[src/rtl/crc_frame_pkg.sv]
// Shared types and helpers for the CRC frame serializer.
package crc_frame_pkg;

    typedef enum logic [1:0] {
        S_IDLE     = 2'd0,
        S_CRC_REQ  = 2'd1,
        S_CRC_WAIT = 2'd2,
        S_SEND     = 2'd3
    } state_t;

    localparam logic [7:0] SYNC_WORD_DEFAULT = 8'hA5;

    function automatic int unsigned frame_len(input int unsigned data_w,
                                              input int unsigned crc_w,
                                              input int unsigned sync_w);
        return data_w + crc_w + sync_w;
    endfunction

endpackage

[src/rtl/crc_frame_shifter.sv]
// MSB-first frame shift register with bit counter and first/last-bit flags.
module crc_frame_shifter
    import crc_frame_pkg::*;
#(
    parameter int unsigned FRAME_LEN = 24
) (
    input  logic                 clk,
    input  logic                 rst,
    input  logic                 load_i,
    input  logic [FRAME_LEN-1:0] load_value_i,
    input  logic                 shift_i,
    output logic                 msb_o,
    output logic                 first_o,
    output logic                 last_o
);

    localparam int unsigned CNT_W = $clog2(FRAME_LEN);

    logic [FRAME_LEN-1:0] sreg_q;
    logic [CNT_W-1:0]     cnt_q;
    logic                 first_q;
    logic                 last_q;

    // Flags are kept as flops so they track the counter without extra decode.
    always_ff @(posedge clk) begin
        if (rst) begin
            sreg_q  <= '0;
            cnt_q   <= '0;
            first_q <= 1'b0;
            last_q  <= 1'b0;
        end else if (load_i) begin
            sreg_q  <= load_value_i;
            cnt_q   <= CNT_W'(FRAME_LEN - 1);
            first_q <= 1'b1;
            last_q  <= 1'b0;
        end else if (shift_i) begin
            sreg_q  <= {sreg_q[FRAME_LEN-2:0], 1'b0};
            first_q <= 1'b0;
            last_q  <= (cnt_q == CNT_W'(1));
            if (cnt_q != '0) begin
                cnt_q <= cnt_q - CNT_W'(1);
            end
        end
    end

    assign msb_o   = sreg_q[FRAME_LEN-1];
    assign first_o = first_q;
    assign last_o  = last_q;

endmodule

[src/rtl/crc_frame_serializer.sv]
// Hands a word to the CRC generator, then serializes {sync, data, crc} MSB-first.
// The sync word prefix is enabled by defining CRC_FRAME_SYNC_EN.
module crc_frame_serializer
    import crc_frame_pkg::*;
#(
    parameter int unsigned            DATA_WIDTH     = 12,
    parameter int unsigned            CRC_WIDTH      = 4,
    parameter int unsigned            SYNC_WIDTH     = 8,
    parameter logic [SYNC_WIDTH-1:0]  SYNC_WORD      = SYNC_WIDTH'(SYNC_WORD_DEFAULT),
    parameter int unsigned            TIMEOUT_CYCLES = 64
) (
    input  logic                  clk,
    input  logic                  rst,
    input  logic                  in_valid,
    output logic                  in_ready,
    input  logic [DATA_WIDTH-1:0] in_data,
    output logic                  crc_start,
    output logic [DATA_WIDTH-1:0] crc_data,
    input  logic                  crc_done,
    input  logic [CRC_WIDTH-1:0]  crc_value,
    output logic                  tx_bit,
    output logic                  tx_valid,
    input  logic                  tx_ready,
    output logic                  tx_sof,
    output logic                  tx_eof,
    output logic                  busy,
    output logic                  err_timeout
);

`ifdef CRC_FRAME_SYNC_EN
    localparam int unsigned FRAME_LEN = frame_len(DATA_WIDTH, CRC_WIDTH, SYNC_WIDTH);
`else
    localparam int unsigned FRAME_LEN = frame_len(DATA_WIDTH, CRC_WIDTH, 0);
`endif
    localparam int unsigned WDOG_W = $clog2(TIMEOUT_CYCLES);

    state_t                state_q, state_d;
    logic [DATA_WIDTH-1:0] crc_data_q, crc_data_d;
    logic [WDOG_W-1:0]     wdog_q, wdog_d;
    logic                  done_q;
    logic                  in_ready_q;
    logic                  crc_start_q;
    logic                  tx_valid_q;
    logic                  busy_q;

    logic                  done_rise_c;
    logic                  load_c;
    logic                  shift_c;
    logic                  timeout_c;
    logic [FRAME_LEN-1:0]  load_value;
    logic                  sh_msb, sh_first, sh_last;

    // Without the sync word the truncating cast drops the SYNC_WORD bits.
    assign load_value  = FRAME_LEN'({SYNC_WORD, crc_data_q, crc_value});
    assign done_rise_c = crc_done & ~done_q;

    always_ff @(posedge clk) begin
        if (rst) begin
            state_q     <= S_IDLE;
            crc_data_q  <= '0;
            wdog_q      <= '0;
            done_q      <= 1'b0;
            in_ready_q  <= 1'b0;
            crc_start_q <= 1'b0;
            tx_valid_q  <= 1'b0;
            busy_q      <= 1'b0;
        end else begin
            state_q     <= state_d;
            crc_data_q  <= crc_data_d;
            wdog_q      <= wdog_d;
            done_q      <= crc_done;
            in_ready_q  <= (state_d == S_IDLE);
            crc_start_q <= (state_d == S_CRC_REQ);
            tx_valid_q  <= (state_d == S_SEND);
            busy_q      <= (state_d != S_IDLE);
        end
    end

    always_comb begin
        state_d    = state_q;
        crc_data_d = crc_data_q;
        wdog_d     = wdog_q;
        load_c     = 1'b0;
        shift_c    = 1'b0;
        timeout_c  = 1'b0;
        unique case (state_q)
            S_IDLE: begin
                if (in_valid && in_ready_q) begin
                    crc_data_d = in_data;
                    state_d    = S_CRC_REQ;
                end
            end
            S_CRC_REQ: begin
                wdog_d  = '0;
                state_d = S_CRC_WAIT;
            end
            S_CRC_WAIT: begin
                // A done edge in the final watchdog cycle still wins.
                if (done_rise_c) begin
                    load_c  = 1'b1;
                    state_d = S_SEND;
                end else if (wdog_q == WDOG_W'(TIMEOUT_CYCLES - 1)) begin
                    timeout_c = 1'b1;
                    state_d   = S_IDLE;
                end else begin
                    wdog_d = wdog_q + WDOG_W'(1);
                end
            end
            S_SEND: begin
                if (tx_valid_q && tx_ready) begin
                    shift_c = 1'b1;
                    if (sh_last) begin
                        state_d = S_IDLE;
                    end
                end
            end
            default: state_d = S_IDLE;
        endcase
    end

    crc_frame_shifter #(
        .FRAME_LEN (FRAME_LEN)
    ) u_shifter (
        .clk          (clk),
        .rst          (rst),
        .load_i       (load_c),
        .load_value_i (load_value),
        .shift_i      (shift_c),
        .msb_o        (sh_msb),
        .first_o      (sh_first),
        .last_o       (sh_last)
    );

    assign in_ready    = in_ready_q;
    assign crc_start   = crc_start_q;
    assign crc_data    = crc_data_q;
    assign tx_bit      = sh_msb;
    assign tx_valid    = tx_valid_q;
    assign tx_sof      = sh_first;
    assign tx_eof      = sh_last;
    assign busy        = busy_q;
    assign err_timeout = timeout_c & ~rst;

endmodule

[config.mk]
export PLATFORM = ihp-sg13g2
export DESIGN_NAME = crc_frame_serializer
export DESIGN_NICKNAME = d
export VERILOG_FILES = /design/src/rtl/crc_frame_pkg.sv /design/src/rtl/crc_frame_shifter.sv /design/src/rtl/crc_frame_serializer.sv
export SDC_FILE = /design/constraint.sdc
export NUM_CORES = 1
export LEC_CHECK = 0
export ABC_AREA = 1
export ABC_CLOCK_PERIOD_IN_PS = 2600
export BUFFER_PORTS_ARGS = -buffer_cell sg13g2_buf_2
export CAP_MARGIN = 20
export CORE_MARGIN = 25
export CORE_UTILIZATION = 57
export CTS_CLUSTER_SIZE = 6
export DETAILED_ROUTE_END_ITERATION = 10
export HOLD_SLACK_MARGIN = 0.05
export MAX_ROUTING_LAYER = Metal4
export PLACE_DENSITY = 0.83
export SLEW_MARGIN = 10
export SYNTH_ARGS = -nofsm -noshare
export SYNTH_HDL_FRONTEND = slang
export SYNTH_SLANG_ARGS = --single-unit
[constraint.sdc]
create_clock -name clk -period 2.6 [get_ports clk]
set_input_delay 0.26 -clock clk [delete_from_list [all_inputs] [get_ports clk]]
set_output_delay 0.26 -clock clk [all_outputs]
set_load 0.02 [all_outputs]
Yosys cells after proc, flatten, opt, wreduce, memory -nomap -nowiden
Cells that the tools add are included.
{ "word_totals": {"input_bits": 21, "ff_bits": 47, "out_inout_bits": 20, "romBits": 0, "ramBits": 0, "latch_bits": 0, "word_cells": 63, "mem_count": 0} }
{ "op_classes": {"n_eq_ne": 9, "muxes": 23, "multipliers": 0, "n_bitwise": 4, "n_reduce_logical": 13, "shift": 0, "n_addsub": 2, "div_mod_pow": 0, "order_cmp": 0} }
{ "op_table": {"columns": ["operator", "n"], "rows": [
  ["16-bit two-way mux", 2],
  ["4-bit two-way mux", 3],
  ["6-bit two-way mux", 2],
  ["6-bit one-hot mux with 2 select lines", 1],
  ["2-bit two-way mux", 5],
  ["1-bit two-way mux", 9],
  ["2-bit one-hot mux with 4 select lines", 1],
  ["2-bit nonzero test", 4],
  ["6-bit by 1-bit adder with 6-bit output, second input constant", 1],
  ["2-bit equality test, second input constant", 3],
  ["6-bit equality test, second input constant", 1],
  ["2-bit by 1-bit equality test with 1-bit output, second input constant", 2],
  ["4-bit by 1-bit equality test with 1-bit output, second input constant", 1],
  ["2-bit logical NOT", 2],
  ["2-bit != test, second input constant", 2],
  ["2-bit AND reduction", 2],
  ["4-bit nonzero test", 1],
  ["4-bit by 1-bit subtractor with 4-bit output, second input constant", 1],
  ["3-bit AND reduction", 1],
  ["1-bit bitwise AND", 2],
  ["1-bit logical AND", 2],
  ["1-bit inverter", 2],
  ["2-bit OR reduction", 1]
]} }

Depth between registers and ports, before layout
Gate-level depths: netlist of run 1.
{ "logic_depth": {"ltp_word": 6, "depth_mapped": 9, "depth_no_buf": 9} }

Hierarchy
Synthesis of run 1 repeated with hierarchy kept, for this count alone.
{ "hier_totals": {"cells_unflattened": 245, "area_unflattened_um2": 4003.8} }
{ "by_module_without_submodules": {"columns": ["module", "instances", "area_each_um2", "cells_per_inst"], "rows": [
  ["crc_frame_serializer", 1, 2110.1, 134],
  ["crc_frame_shifter", 1, 1893.7, 111]
]} }

Least setup slack after synthesis of run 1
Ideal clock, no wire load.
{ "synth_path": {"path_type": "flip-flop to flip-flop", "startpoint": "register state_q[1]", "endpoint": "register u_shifter.sreg_q[15]", "setup_slack_ns": 1.585, "n_path_buf": 1, "arrival_time_ns": 0.892, "path_stages_with_launch": 9, "setup_ns": 0.124, "cell_sequence": "dfrbpq_1 inv_1 nor2_2 inv_2 nor3_2 nor2_2 buf_2 a221oi_1 nor2_1"} }
{ "synth_via": {"elab_chain_cells": 3} }
{ "synth_lines": {"columns": ["element", "line_no", "text"], "rows": [
  ["from (decl)", "crc_frame_serializer.sv:37", "state_t state_q, state_d;"],
  ["from (signal assigned)", "crc_frame_serializer.sv:68", "state_q <= state_d;"],
  ["2-bit equality test", "crc_frame_serializer.sv:86", "unique case (state_q)"],
  ["1-bit two-way mux", "crc_frame_serializer.sv:86", null],
  ["16-bit two-way mux or 2-bit nonzero test (tied branches)", null, null],
  ["to (signal assigned)", "crc_frame_shifter.sv:32", "sreg_q <= load_value_i;"],
  ["to (signal assigned)", "crc_frame_shifter.sv:37", "sreg_q <= {sreg_q[FRAME_LEN-2:0], 1'b0};"],
  ["to (decl)", "crc_frame_shifter.sv:19", "logic [FRAME_LEN-1:0] sreg_q;"]
]} }
Parallel ways exist; a longest one is shown, timed or not.
A chain may end at the register's enable or synchronous reset.

Worst setup path in the final report of run 1
{ "layout_path": {"startpoint": "register state_q[0]", "endpoint": "register u_shifter.cnt_q[3]"} }
{ "layout_via": {"elab_chain_cells": 4} }
{ "layout_lines": {"columns": ["element", "line_no", "text"], "rows": [
  ["2-bit equality test", "crc_frame_serializer.sv:86", null],
  ["1-bit two-way mux", "crc_frame_serializer.sv:86", null],
  ["2-bit nonzero test (no line)", null, null],
  ["2-bit AND reduction (no line)", null, null],
  ["to (signal assigned)", "crc_frame_shifter.sv:33", "cnt_q <= CNT_W'(FRAME_LEN - 1);"],
  ["to (signal assigned)", "crc_frame_shifter.sv:41", "cnt_q <= cnt_q - CNT_W'(1);"],
  ["to (decl)", "crc_frame_shifter.sv:20", "logic [CNT_W-1:0] cnt_q;"]
]} }
Parallel ways exist; a longest one is shown, timed or not.

==> results of run 1 <==
[area by class of cell]
type                            instances  area [sq um]  share of cell area, %
Clock buffer                            9           131                   2.76
Clock inverter                          1          5.44                  0.115
Inverter                               34           187                   3.95
Multi-Input combinational cell        147          1320                   27.9
Sequential cell                        47          2300                   48.6
Tie cell                               47           341                   7.20
Timing Repair Buffer                   52           450                   9.50
[cells in the final DEF (no fill, tap or decap), types with 3 or more instances in the layout]
cell | synthesis | final
inv_1 | 33 | 34
nand2_1 | 36 | 36
tiehi | 1 | 47
dfrbpq_1 | 47 | 47
a22oi_1 | 6 | 6
buf_1 | 8 | 12
nor2b_1 | 7 | 7
buf_2 | 1 | 40
o21ai_1 | 16 | 16
nor3_1 | 4 | 4
nand3_1 | 9 | 9
nor2_1 | 23 | 23
a21oi_1 | 23 | 23
a221oi_1 | 10 | 10
and2_1 | 3 | 3
buf_4 | 0 | 9
[final timing paths]
| path | from | to | slack [ps] | cells after the start |
|---|---|---|---|---|
| hold reg to reg | u_shifter.sreg_q[12] | u_shifter.sreg_q[12] | 310 | 2 |
| hold / removal | rst | wdog_q[2] | 200 | 2 |
| setup reg to reg | state_q[0] | u_shifter.cnt_q[3] | 1210 | 6 |
| setup / recovery | state_q[0] | u_shifter.cnt_q[3] | 1210 | 6 |
[cells in the mapped netlist]
library cell	n	area share [%]
a21oi_1	23	5.4
o21ai_1	16	3.7
a21o_1	1	0.33
buf_2	1	0.23
nand2b_1	1	0.23
nor2_1	23	4.3
nand4_1	2	0.56
inv_2	1	0.19
a221oi_1	10	3.7
nor4_1	1	0.28
nor3_2	2	0.84
nand3_1	9	2.1
nor2b_1	7	1.6
nor3_1	4	0.93
nand2_1	36	6.7
a22oi_1	6	1.7
or2_1	1	0.23
nor2_2	2	0.56
tiehi	1	0.19
and2_1	3	0.70
inv_1	33	4.6
buf_1	8	1.5
dfrbpq_1	47	59
[routing by layer]
layer,routed length [um],GRT usage (%),vias to the layer above,share of wire (%)
Metal5,0,-,-,0
Metal4,79,0,0,1.2
Metal3,3050,8.62,22,44
Metal2,3740,13.6,778,55
Metal1,-,-,986,-
[registers in the layout, summed over array words and instances (netlist names)]
signal / cells
busy: 1
crc_data: 12
crc_start: 1
done_q: 1
in_ready: 1
state_q: 2
tx_valid: 1
u_shifter.cnt_q: 4
u_shifter.first_o: 1
u_shifter.last_o: 1
u_shifter.sreg_q: 16
wdog_q: 6
[metrics by stage]
stage	cells	power (mW)	cell area [sq um]	setup WS, ps	utilization [%]
4_1_cts	337	1.52	4740	1220	72.7
5_1_grt	337	1.57	4740	1070	72.7
2_1_floorplan	284	1.19	4220	1580	-
3_3_place_gp	327	1.25	4600	1230	70.6
3_5_place_dp	327	1.25	4600	1160	70.6
6_report	337	1.51	4740	1210	72.7
[logic make-up after synthesis]
| group | count (synthesis) |
|---|---|
| other | 1 |
| buffers and inverters | 43 |
| AOI/OAI and AO/OA | 56 |
| DFF | 47 |
| and+or+nand+nor | 91 |
[critical path: stages (launching register included)]
cell      delay (ps)
dfrbpq_1         220
nand2_1           80
nor2_1           320
buf_1            210
nand4_1          210
o21ai_1          150
a21oi_1           80
[where the power goes]
part           total, mW  switching (mW)  internal [mW]
clock              0.270           0.142          0.128
combinational      0.166           0.108         0.0579
sequential          1.07          0.0236           1.05
total               1.51           0.274           1.24
==> impl_metrics.csv, run 1 <==
group,metric,value,unit
run_status,status,"complete, no violations",
floorplan,initial_core_util,59.6,%
grt,overflow,0,
finish,antenna_cells,0,
worst_setup_path,worstSetupEndpointType,"flop",
clock_network,path_clk_slew,40,ps
grt,grt_max_degree,9,
hold_path,hp-class,"primary input to flop",
logic_synthesis,synth-seq-cells,47,
timing,slew_viol_final,0,
grt,grt_pass1_vias,1803,
logic_synthesis,synthSimpleGateAreaFrac,19.1,%
pwr,p_per_area,319,nW/um^2
logic_synthesis,muxShareOfSynthArea,0,%
routing,wl_per_cell,20.4,um
clock_network,numCtsBuffers,9,
floorplan,rows,21,
grt,antenna_found_initial,0,
placed_design,gp_congestion,0.647,
timing,fin_skew,2.34,ps
routing,via_per_inst,5.30,
clock_network,cts_post_setup_buffers_inserted,0,
finish,drive_gt1_share,16.0,%
timing,tns,0,ps
finish,layout.nets,359,
pwr,power.leakage,130,nW
routing,dr.pass1.iters,4,
routing,antenna_left,0,
clock_network,htree_levels,3,
pwr,peakVddDrop,3100,uV
clock_network,postCtsHoldBufs,0,
worst_setup_path,critPathArrivalTime,1490,ps
clock_network,clockBufferDepth,2,
routing,drc,0,
floorplan,dieArea,17600,sq um
clock_network,cts_sinks,47,
timing,final_hold_viol_count,0,
timing,relSlewSlack,84.6,%
clock_network,cts-resized-gates,0,
timing,rsz0062_at_grt,"no",
logic_synthesis,synth_xor_area_share,0,%
timing,worstMarginPinSlew,387,ps
timing,fin_hold_ws,201,ps
timing,finalSetupViolCount,0,
placed_design,numPortBuffers,40,
routing,vias,1786,
worst_setup_path,required,2700,ps
clock_network,cts_tree,"done",
routing,first_iter_violations,71,
logic_synthesis,synth_area,3880,sq um
logic_synthesis,syn_inst,238,
logic_synthesis,yosysSeqAreaShare,59.3,%
grt,grt_pass1_wl,10800,um
timing,clock.fmax,0.718,GHz
logic_synthesis,synth_comb_area_leader,"simple AND/OR/NAND/NOR gates",
placed_design,dpl.hpwl,5520,um
floorplan,fp.dieW,133,um
worst_setup_path,crit_fanout,8,
timing,finalCriticalPeriod,1390,ps
routing,wl,6870,um
worst_setup_path,start_kind,"flop",
logic_synthesis,synth_compound_gate_area_share,14.9,%
logic_synthesis,syn_area_per_cell,16.3,sq um
floorplan,io_pins,41,
floorplan,fp.dieH,133,um
timing,drv_fanout,0,
run,maxCapViolations,0,
finish,nFillCells,317,
logic_synthesis,yosys_warnings,1,
clock_network,clockRootBuffer,"buf_4",
finish,synthToLayoutAreaGrowth,22.0,%
floorplan,coreArea,6520,sq um
worst_setup_path,path_class,"flop to flop",
floorplan,num_tap_cells,0,
clock_network,clk-insertion-delay-late,220,ps
timing,period_share,53.6,%
logic_synthesis,synth_cell_types,23,
grt,globalRouteTotalUtil,7.52,%
Note: power is estimated with default switching activity, not from simulation.
==> run 2: changes to the inputs <==
--- a/config.mk
+++ b/config.mk
@@ -5,17 +5,17 @@
 export SDC_FILE = /design/constraint.sdc
 export NUM_CORES = 1
 export LEC_CHECK = 0
-export ABC_AREA = 1
-export ABC_CLOCK_PERIOD_IN_PS = 2600
+export ABC_AREA = 0
+export ABC_CLOCK_PERIOD_IN_PS = 1200
 export BUFFER_PORTS_ARGS = -buffer_cell sg13g2_buf_2
 export CAP_MARGIN = 20
 export CORE_MARGIN = 25
-export CORE_UTILIZATION = 57
+export CORE_UTILIZATION = 50
 export CTS_CLUSTER_SIZE = 6
 export DETAILED_ROUTE_END_ITERATION = 10
 export HOLD_SLACK_MARGIN = 0.05
 export MAX_ROUTING_LAYER = Metal4
-export PLACE_DENSITY = 0.83
+export PLACE_DENSITY = 0.77
 export SLEW_MARGIN = 10
 export SYNTH_ARGS = -nofsm -noshare
 export SYNTH_HDL_FRONTEND = slang
==> constraint.sdc (replaced) <==
create_clock -name clk -period 1.2 [get_ports clk]
set_input_delay 0.12 -clock clk [delete_from_list [all_inputs] [get_ports clk]]
set_output_delay 0.12 -clock clk [all_outputs]
set_load 0.02 [all_outputs]
==> run 2 against run 1 <==
Cell count up 2.4%. Sequential share of layout area down 2.8 points. First-iteration DRC count up 18%. Clock skew up 3.2 ps. Cell area up 6.2%. Utilization down 7.5 points. Setup slack worse by 1100 ps. Register-to-register slack worse by 1100 ps. Die area up 11%. Power up 100%. Synthesized cell count down 2.9%. Non-clock buffer count up 19. Critical path type is now flop to output pin. Critical endpoint is now err_timeout. Largest cell class unchanged.
==> impl_metrics.csv, run 2 <==
group,metric,value,unit
run_status,status,"complete, no violations",
placed_design,dp_slack,134,ps
clock_network,numCtsBuffers,9,
worst_setup_path,crit_family,"simple AND/OR/NAND/NOR gates",
floorplan,rows,23,
logic_synthesis,syn_inst,231,
grt,overflow,0,
floorplan,io_pins,41,
logic_synthesis,yosysTopAreaCellShare,57.2,%
logic_synthesis,synth_xor_area_share,0.361,%
floorplan,coreArea,7720,sq um
finish,final_cell_mix,"tiehi, dfrbpq_1, nand2_1, buf_2, a21oi_1",
worst_setup_path,worstSetupEndpointType,"output pin",
clock_network,htree_levels,3,
routing,vias,1955,
floorplan,fp.dieH,140,um
routing,via_per_inst,5.67,
logic_synthesis,synth_most_common_cell,"dfrbpq_1",
timing,final_hold_viol_count,0,
worst_setup_path,critPathMaxStageDelay,230,ps
logic_synthesis,synth_comb_area_leader,"simple AND/OR/NAND/NOR gates",
logic_synthesis,yosysSeqAreaShare,57.2,%
timing,fin_skew,5.59,ps
finish,layout.nets,367,
run,maxCapViolations,0,
logic_synthesis,yosys_warnings,1,
finish,synthToLayoutAreaGrowth,25.0,%
worst_setup_path,required,1080,ps
logic_synthesis,synth_compound_gate_area_share,16.9,%
routing,drc,0,
grt,grt_pass1_vias,1970,
clock_network,clockBufferDepth,2,
routing,dr.pass1.iters,4,
finish,drive_gt1_share,17.7,%
logic_synthesis,netlist_top_cells_area,"dfrbpq_1, a21oi_1, nand2_1",
placed_design,place_area,4700,sq um
worst_setup_path,crit_chain,"and3_2 -> nand3_1 -> nor3_2 -> buf_2",
logic_synthesis,synth_top_cell_by_area,"dfrbpq_1",
worst_setup_path,path_class,"flop to output pin",
timing,finalSetupViolCount,0,
floorplan,initial_core_util,52.1,%
logic_synthesis,syn_area_per_cell,17.4,sq um
logic_synthesis,yosys-top-cells-count,"dfrbpq_1, nand2_1, a21oi_1",
logic_synthesis,synth_cell_types,31,
timing,drv_fanout,0,
placed_design,dpl.hpwl,5920,um
floorplan,num_tap_cells,0,
routing,wl_per_cell,22.3,um
floorplan,fp.dieW,140,um
logic_synthesis,synthSimpleGateAreaFrac,20.9,%
timing,period_share,92.9,%
clock_network,cts_sinks,47,
clock_network,clockRootBuffer,"buf_4",
clock_network,cts_tree,"done",
logic_synthesis,synth-seq-cells,47,
timing,slew_viol_final,0,
grt,grt_max_degree,9,
routing,first_iter_violations,84,
pwr,p_per_area,606,nW/um^2
logic_synthesis,synth_area,4020,sq um
grt,grt_pass1_wl,12200,um
placed_design,gp_congestion,0.617,
logic_synthesis,muxShareOfSynthArea,0,%
timing,finalCriticalPeriod,1110,ps
worst_setup_path,crit_fanout,6,
timing,setup_ws,85.6,ps
clock_network,clk-insertion-delay-late,230,ps
hold_path,hp-class,"primary input to flop",
finish,final_common_cell,"tiehi",
grt,antenna_found_initial,0,
routing,wl,7690,um
routing,wl_metal4,212,um
worst_setup_path,critPathSlowestCell,"dfrbpq_1",
pwr,power.leakage,191,nW
timing,clock.fmax,0.897,GHz
floorplan,dieArea,19500,sq um
logic_synthesis,synth-main-ff-cell,"dfrbpq_1",
worst_setup_path,start_kind,"flop",
finish,postLayoutCellArea,5030,sq um
finish,regMostFlops,"u_shifter.sreg_q",
finish,antenna_cells,0,
timing,fin_hold_ws,70.9,ps
pwr,peakVddDrop,7940,uV
grt,globalRouteTotalUtil,7.72,%
routing,drt-metal2-wl,4190,um
worst_setup_path,critPathArrivalTime,990,ps
worst_setup_path,crit_buf_inv,1,
timing,worstMarginPinSlew,216,ps
clock_network,path_clk_slew,50,ps
routing,wl_metal3,3290,um
timing,relSlewSlack,91.4,%
placed_design,numPortBuffers,40,
finish,largest_reg_flops,16,
routing,antenna_left,0,
run 2: changes by cell type after synthesis, moves of 4 or more:
cell	previous run	this run
nand2_1	36	43
and3_1	0	4
a221oi_1	10	1
a22oi_1	6	16
inv_1	33	4
nor2_1	23	9
nand3_1	9	4
o21ai_1	16	8
a21oi_1	23	42
run 2: routing by layer:
layer / track usage, % / share of wire, %
Metal5: - / 0
Metal2: 14.8 / 54
Metal3: 8.23 / 43
Metal4: 0 / 2.8
run 2: logic make-up (layout without fill, tap and decap cells):
kind of cell,after synthesis,in the layout
DFF,47,47
xor gates and xnor gates,1,1
and+or+nand+nor,95,95
buffers and inverters,17,85
AOI/OAI and AO/OA,70,70
other,1,47
run 2: timing repair:
action | CTS | global route
hold buffers | 6 | 4
resized for setup | 0 | 4
setup buffers | 1 | 1
pin swaps | 1 | 1
endpoints found under the setup margin | 1 | 16
hold endpoints to repair | 6 | 4
run 2: power breakdown:
group | switching (mW) | internal (mW)
logic | 0.140 | 0.0975
clock network | 0.324 | 0.278
registers | 0.0284 | 2.18
run 2: final timing paths:
path                            depth (start not counted)             endpoint                 from  slack, ps
worst max-delay path                                    4          err_timeout            wdog_q[0]         90
worst max register to register                          4  u_shifter.sreg_q[8]           state_q[1]        120
worst min register to register                          2  u_shifter.sreg_q[2]  u_shifter.sreg_q[2]        300
worst min-delay path                                    3          crc_data[9]           in_data[9]         70
run 2: stage by stage:
step	TNS, ps	cells	utilization (%)	total power, mW
2_1_floorplan	0	277	-	2.37
3_3_place_gp	0	323	60.9	2.45
3_5_place_dp	0	323	60.9	2.45
4_1_cts	0	340	64.1	3.06
5_1_grt	-4.61	345	65.2	3.15
6_report	0	345	65.2	3.05
run 2: worst register-to-register path, delay by kind of cell, from the launching register on:
| family | cells | stage delay (ps) |
|---|---|---|
| AOI/OAI and AO/OA | 2 | 200 |
| buffers and inverters | 1 | 220 |
| DFF | 1 | 250 |
| and+or+nand+nor | 1 | 290 |
run 2: layout make-up:
class | count | area, sq um
clock buffers | 9 | 131
multi-input cells | 166 | 1540
flip-flops and latches | 47 | 2300
tie cells | 47 | 341
inverters | 4 | 21.8
clock inverters | 1 | 5.44
repair buffers | 71 | 684
fillers | 399 | 2690
==> run 3: changes to the inputs <==
--- a/config.mk
+++ b/config.mk
@@ -9,6 +9,7 @@
 export ABC_CLOCK_PERIOD_IN_PS = 1200
 export BUFFER_PORTS_ARGS = -buffer_cell sg13g2_buf_2
 export CAP_MARGIN = 20
+export CORE_ASPECT_RATIO = 0.75
 export CORE_MARGIN = 25
 export CORE_UTILIZATION = 50
 export CTS_CLUSTER_SIZE = 6
==> run 3 against run 2 <==
Cell area decreased by 0.40%. Hold slack got worse by 12 ps. Count of clock-buffer cells in the layout unchanged. Clock power increased by 1%. Utilization decreased by 0.64 points. Flip-flop and latch count unchanged. First-iteration DRC count decreased by 19%. Maximum frequency decreased by 2.6%. Wire length increased by 1.7%. Critical path type unchanged. Largest cell class unchanged. Largest power group unchanged. Highest routed layer unchanged.
==> impl_metrics.csv, run 3 (synthesized netlist as in run 2, its figures left out) <==
group,metric,value,unit
pwr,peakVddDrop,3900,uV
pwr,p_per_area,610,nW/um^2
clock_network,path_clk_slew,50,ps
timing,finalCriticalPeriod,1140,ps
floorplan,fp.dieW,154,um
worst_setup_path,critPathMaxStageDelay,230,ps
timing,worstMarginPinSlew,244,ps
routing,drc,0,
finish,layout.nets,366,
grt,antenna_found_initial,0,
routing,vias,1900,
worst_setup_path,critPathSlowestCell,"dfrbpq_1",
routing,drt-metal2-wl,4300,um
grt,grt_pass1_vias,1893,
worst_setup_path,required,1080,ps
finish,antenna_cells,0,
timing,period_share,95.4,%
finish,final_common_cell,"tiehi",
worst_setup_path,start_kind,"flop",
routing,dr.pass1.iters,4,
finish,largest_reg_flops,16,
placed_design,gp_congestion,0.627,
timing,tns,0,ps
finish,final_cell_mix,"tiehi, buf_2, dfrbpq_1",
timing,fin_hold_ws,59.3,ps
pwr,power.leakage,195,nW
placed_design,dpl.hpwl,6060,um
clock_network,cts_sinks,47,
floorplan,initial_core_util,51.8,%
floorplan,rows,20,
floorplan,num_tap_cells,0,
clock_network,htree_levels,3,
timing,final_hold_viol_count,0,
placed_design,numPortBuffers,40,
timing,relSlewSlack,90.3,%
timing,clock.fmax,0.874,GHz
worst_setup_path,crit_chain,"and3_2 -> nand3_1 -> nor3_2 -> buf_2",
clock_network,cts_tree,"done",
finish,regMostFlops,"u_shifter.sreg_q",
floorplan,io_pins,41,
worst_setup_path,critPathArrivalTime,1020,ps
routing,via_per_inst,5.52,
floorplan,dieArea,19600,sq um
finish,synthToLayoutAreaGrowth,24.5,%
finish,drive_gt1_share,19.2,%
grt,grt_max_degree,9,
timing,drv_fanout,0,
routing,wl_per_cell,22.7,um
floorplan,fp.dieH,128,um
pwr,power,3.06,mW
worst_setup_path,crit_fanout,5,
routing,wl_metal3,3350,um
routing,wl_metal4,173,um
timing,finalSetupViolCount,0,
clock_network,numCtsBuffers,9,
routing,antenna_left,0,
run,maxCapViolations,0,
floorplan,coreArea,7770,sq um
grt,globalRouteTotalUtil,7.57,%
timing,slew_viol_final,0,
clock_network,clockBufferDepth,2,
grt,overflow,0,
run_status,status,"complete, no violations",
worst_setup_path,worstSetupEndpointType,"output pin",
routing,first_iter_violations,68,
routing,wl,7820,um
clock_network,clockRootBuffer,"buf_4",
hold_path,hp-class,"primary input to flop",
worst_setup_path,path_class,"flop to output pin",
grt,grt_pass1_wl,11800,um
clock_network,clk-insertion-delay-late,230,ps
timing,fin_skew,9.49,ps
==> run 3: path summary, 6_finish.rpt <==
check | from | to | slack (ps) | cells past startpoint
hold / removal | in_data[5] | crc_data[5] | 60 | 3
setup / recovery | wdog_q[1] | err_timeout | 60 | 4
setup reg to reg | wdog_q[1] | in_ready | 90 | 5
hold reg to reg | u_shifter.sreg_q[4] | u_shifter.sreg_q[4] | 300 | 2
==> run 3: worst max-delay path: cells and delay by family (launching register included) <==
kind | cells | cell delay, ps
buffers and inverters | 1 | 120
AND/OR/NAND/NOR | 3 | 440
flip-flops | 1 | 230
==> run 3: stage by stage <==
step	setup WS [ps]	cell area, sq um	util (%)	cells
2_1_floorplan	231	4360	-	277
6_report	55.5	5010	64.5	344
5_1_grt	-29.1	5010	64.5	344
3_5_place_dp	178	4750	61.1	326
3_3_place_gp	210	4750	61.1	326
4_1_cts	45.8	4930	63.5	340
==> run 3: area by class of cell <==
type / instances / area, sq um
repair buffers: 70 / 662
inverters: 4 / 21.8
tie cells: 47 / 341
fillers: 403 / 2750
multi-input cells: 166 / 1540
clock inverters: 1 / 5.44
clock buffers: 9 / 131
flip-flops and latches: 47 / 2310
==> run 3: routing by layer <==
| layer | track usage (%) | part of all wire [%] |
|---|---|---|
| Metal5 | - | 0 |
| Metal4 | 0 | 2.2 |
| Metal3 | 8.44 | 43 |
| Metal2 | 14.0 | 55 |
==> run 3: power breakdown <==
group,switching [mW],internal [mW],total (mW)
logic,0.142,0.0950,0.237
clock network,0.331,0.278,0.609
registers,0.0278,2.18,2.21
total,0.500,2.56,3.06
==> run 3: timing repair <==
action / CTS / global route
endpoints found under the setup margin: 1 / 13
hold endpoints to repair: 2 / 4
resized for setup: 0 / 6
hold buffers: 2 / 4
setup buffers: 2 / 0
pin swaps: 1 / 0
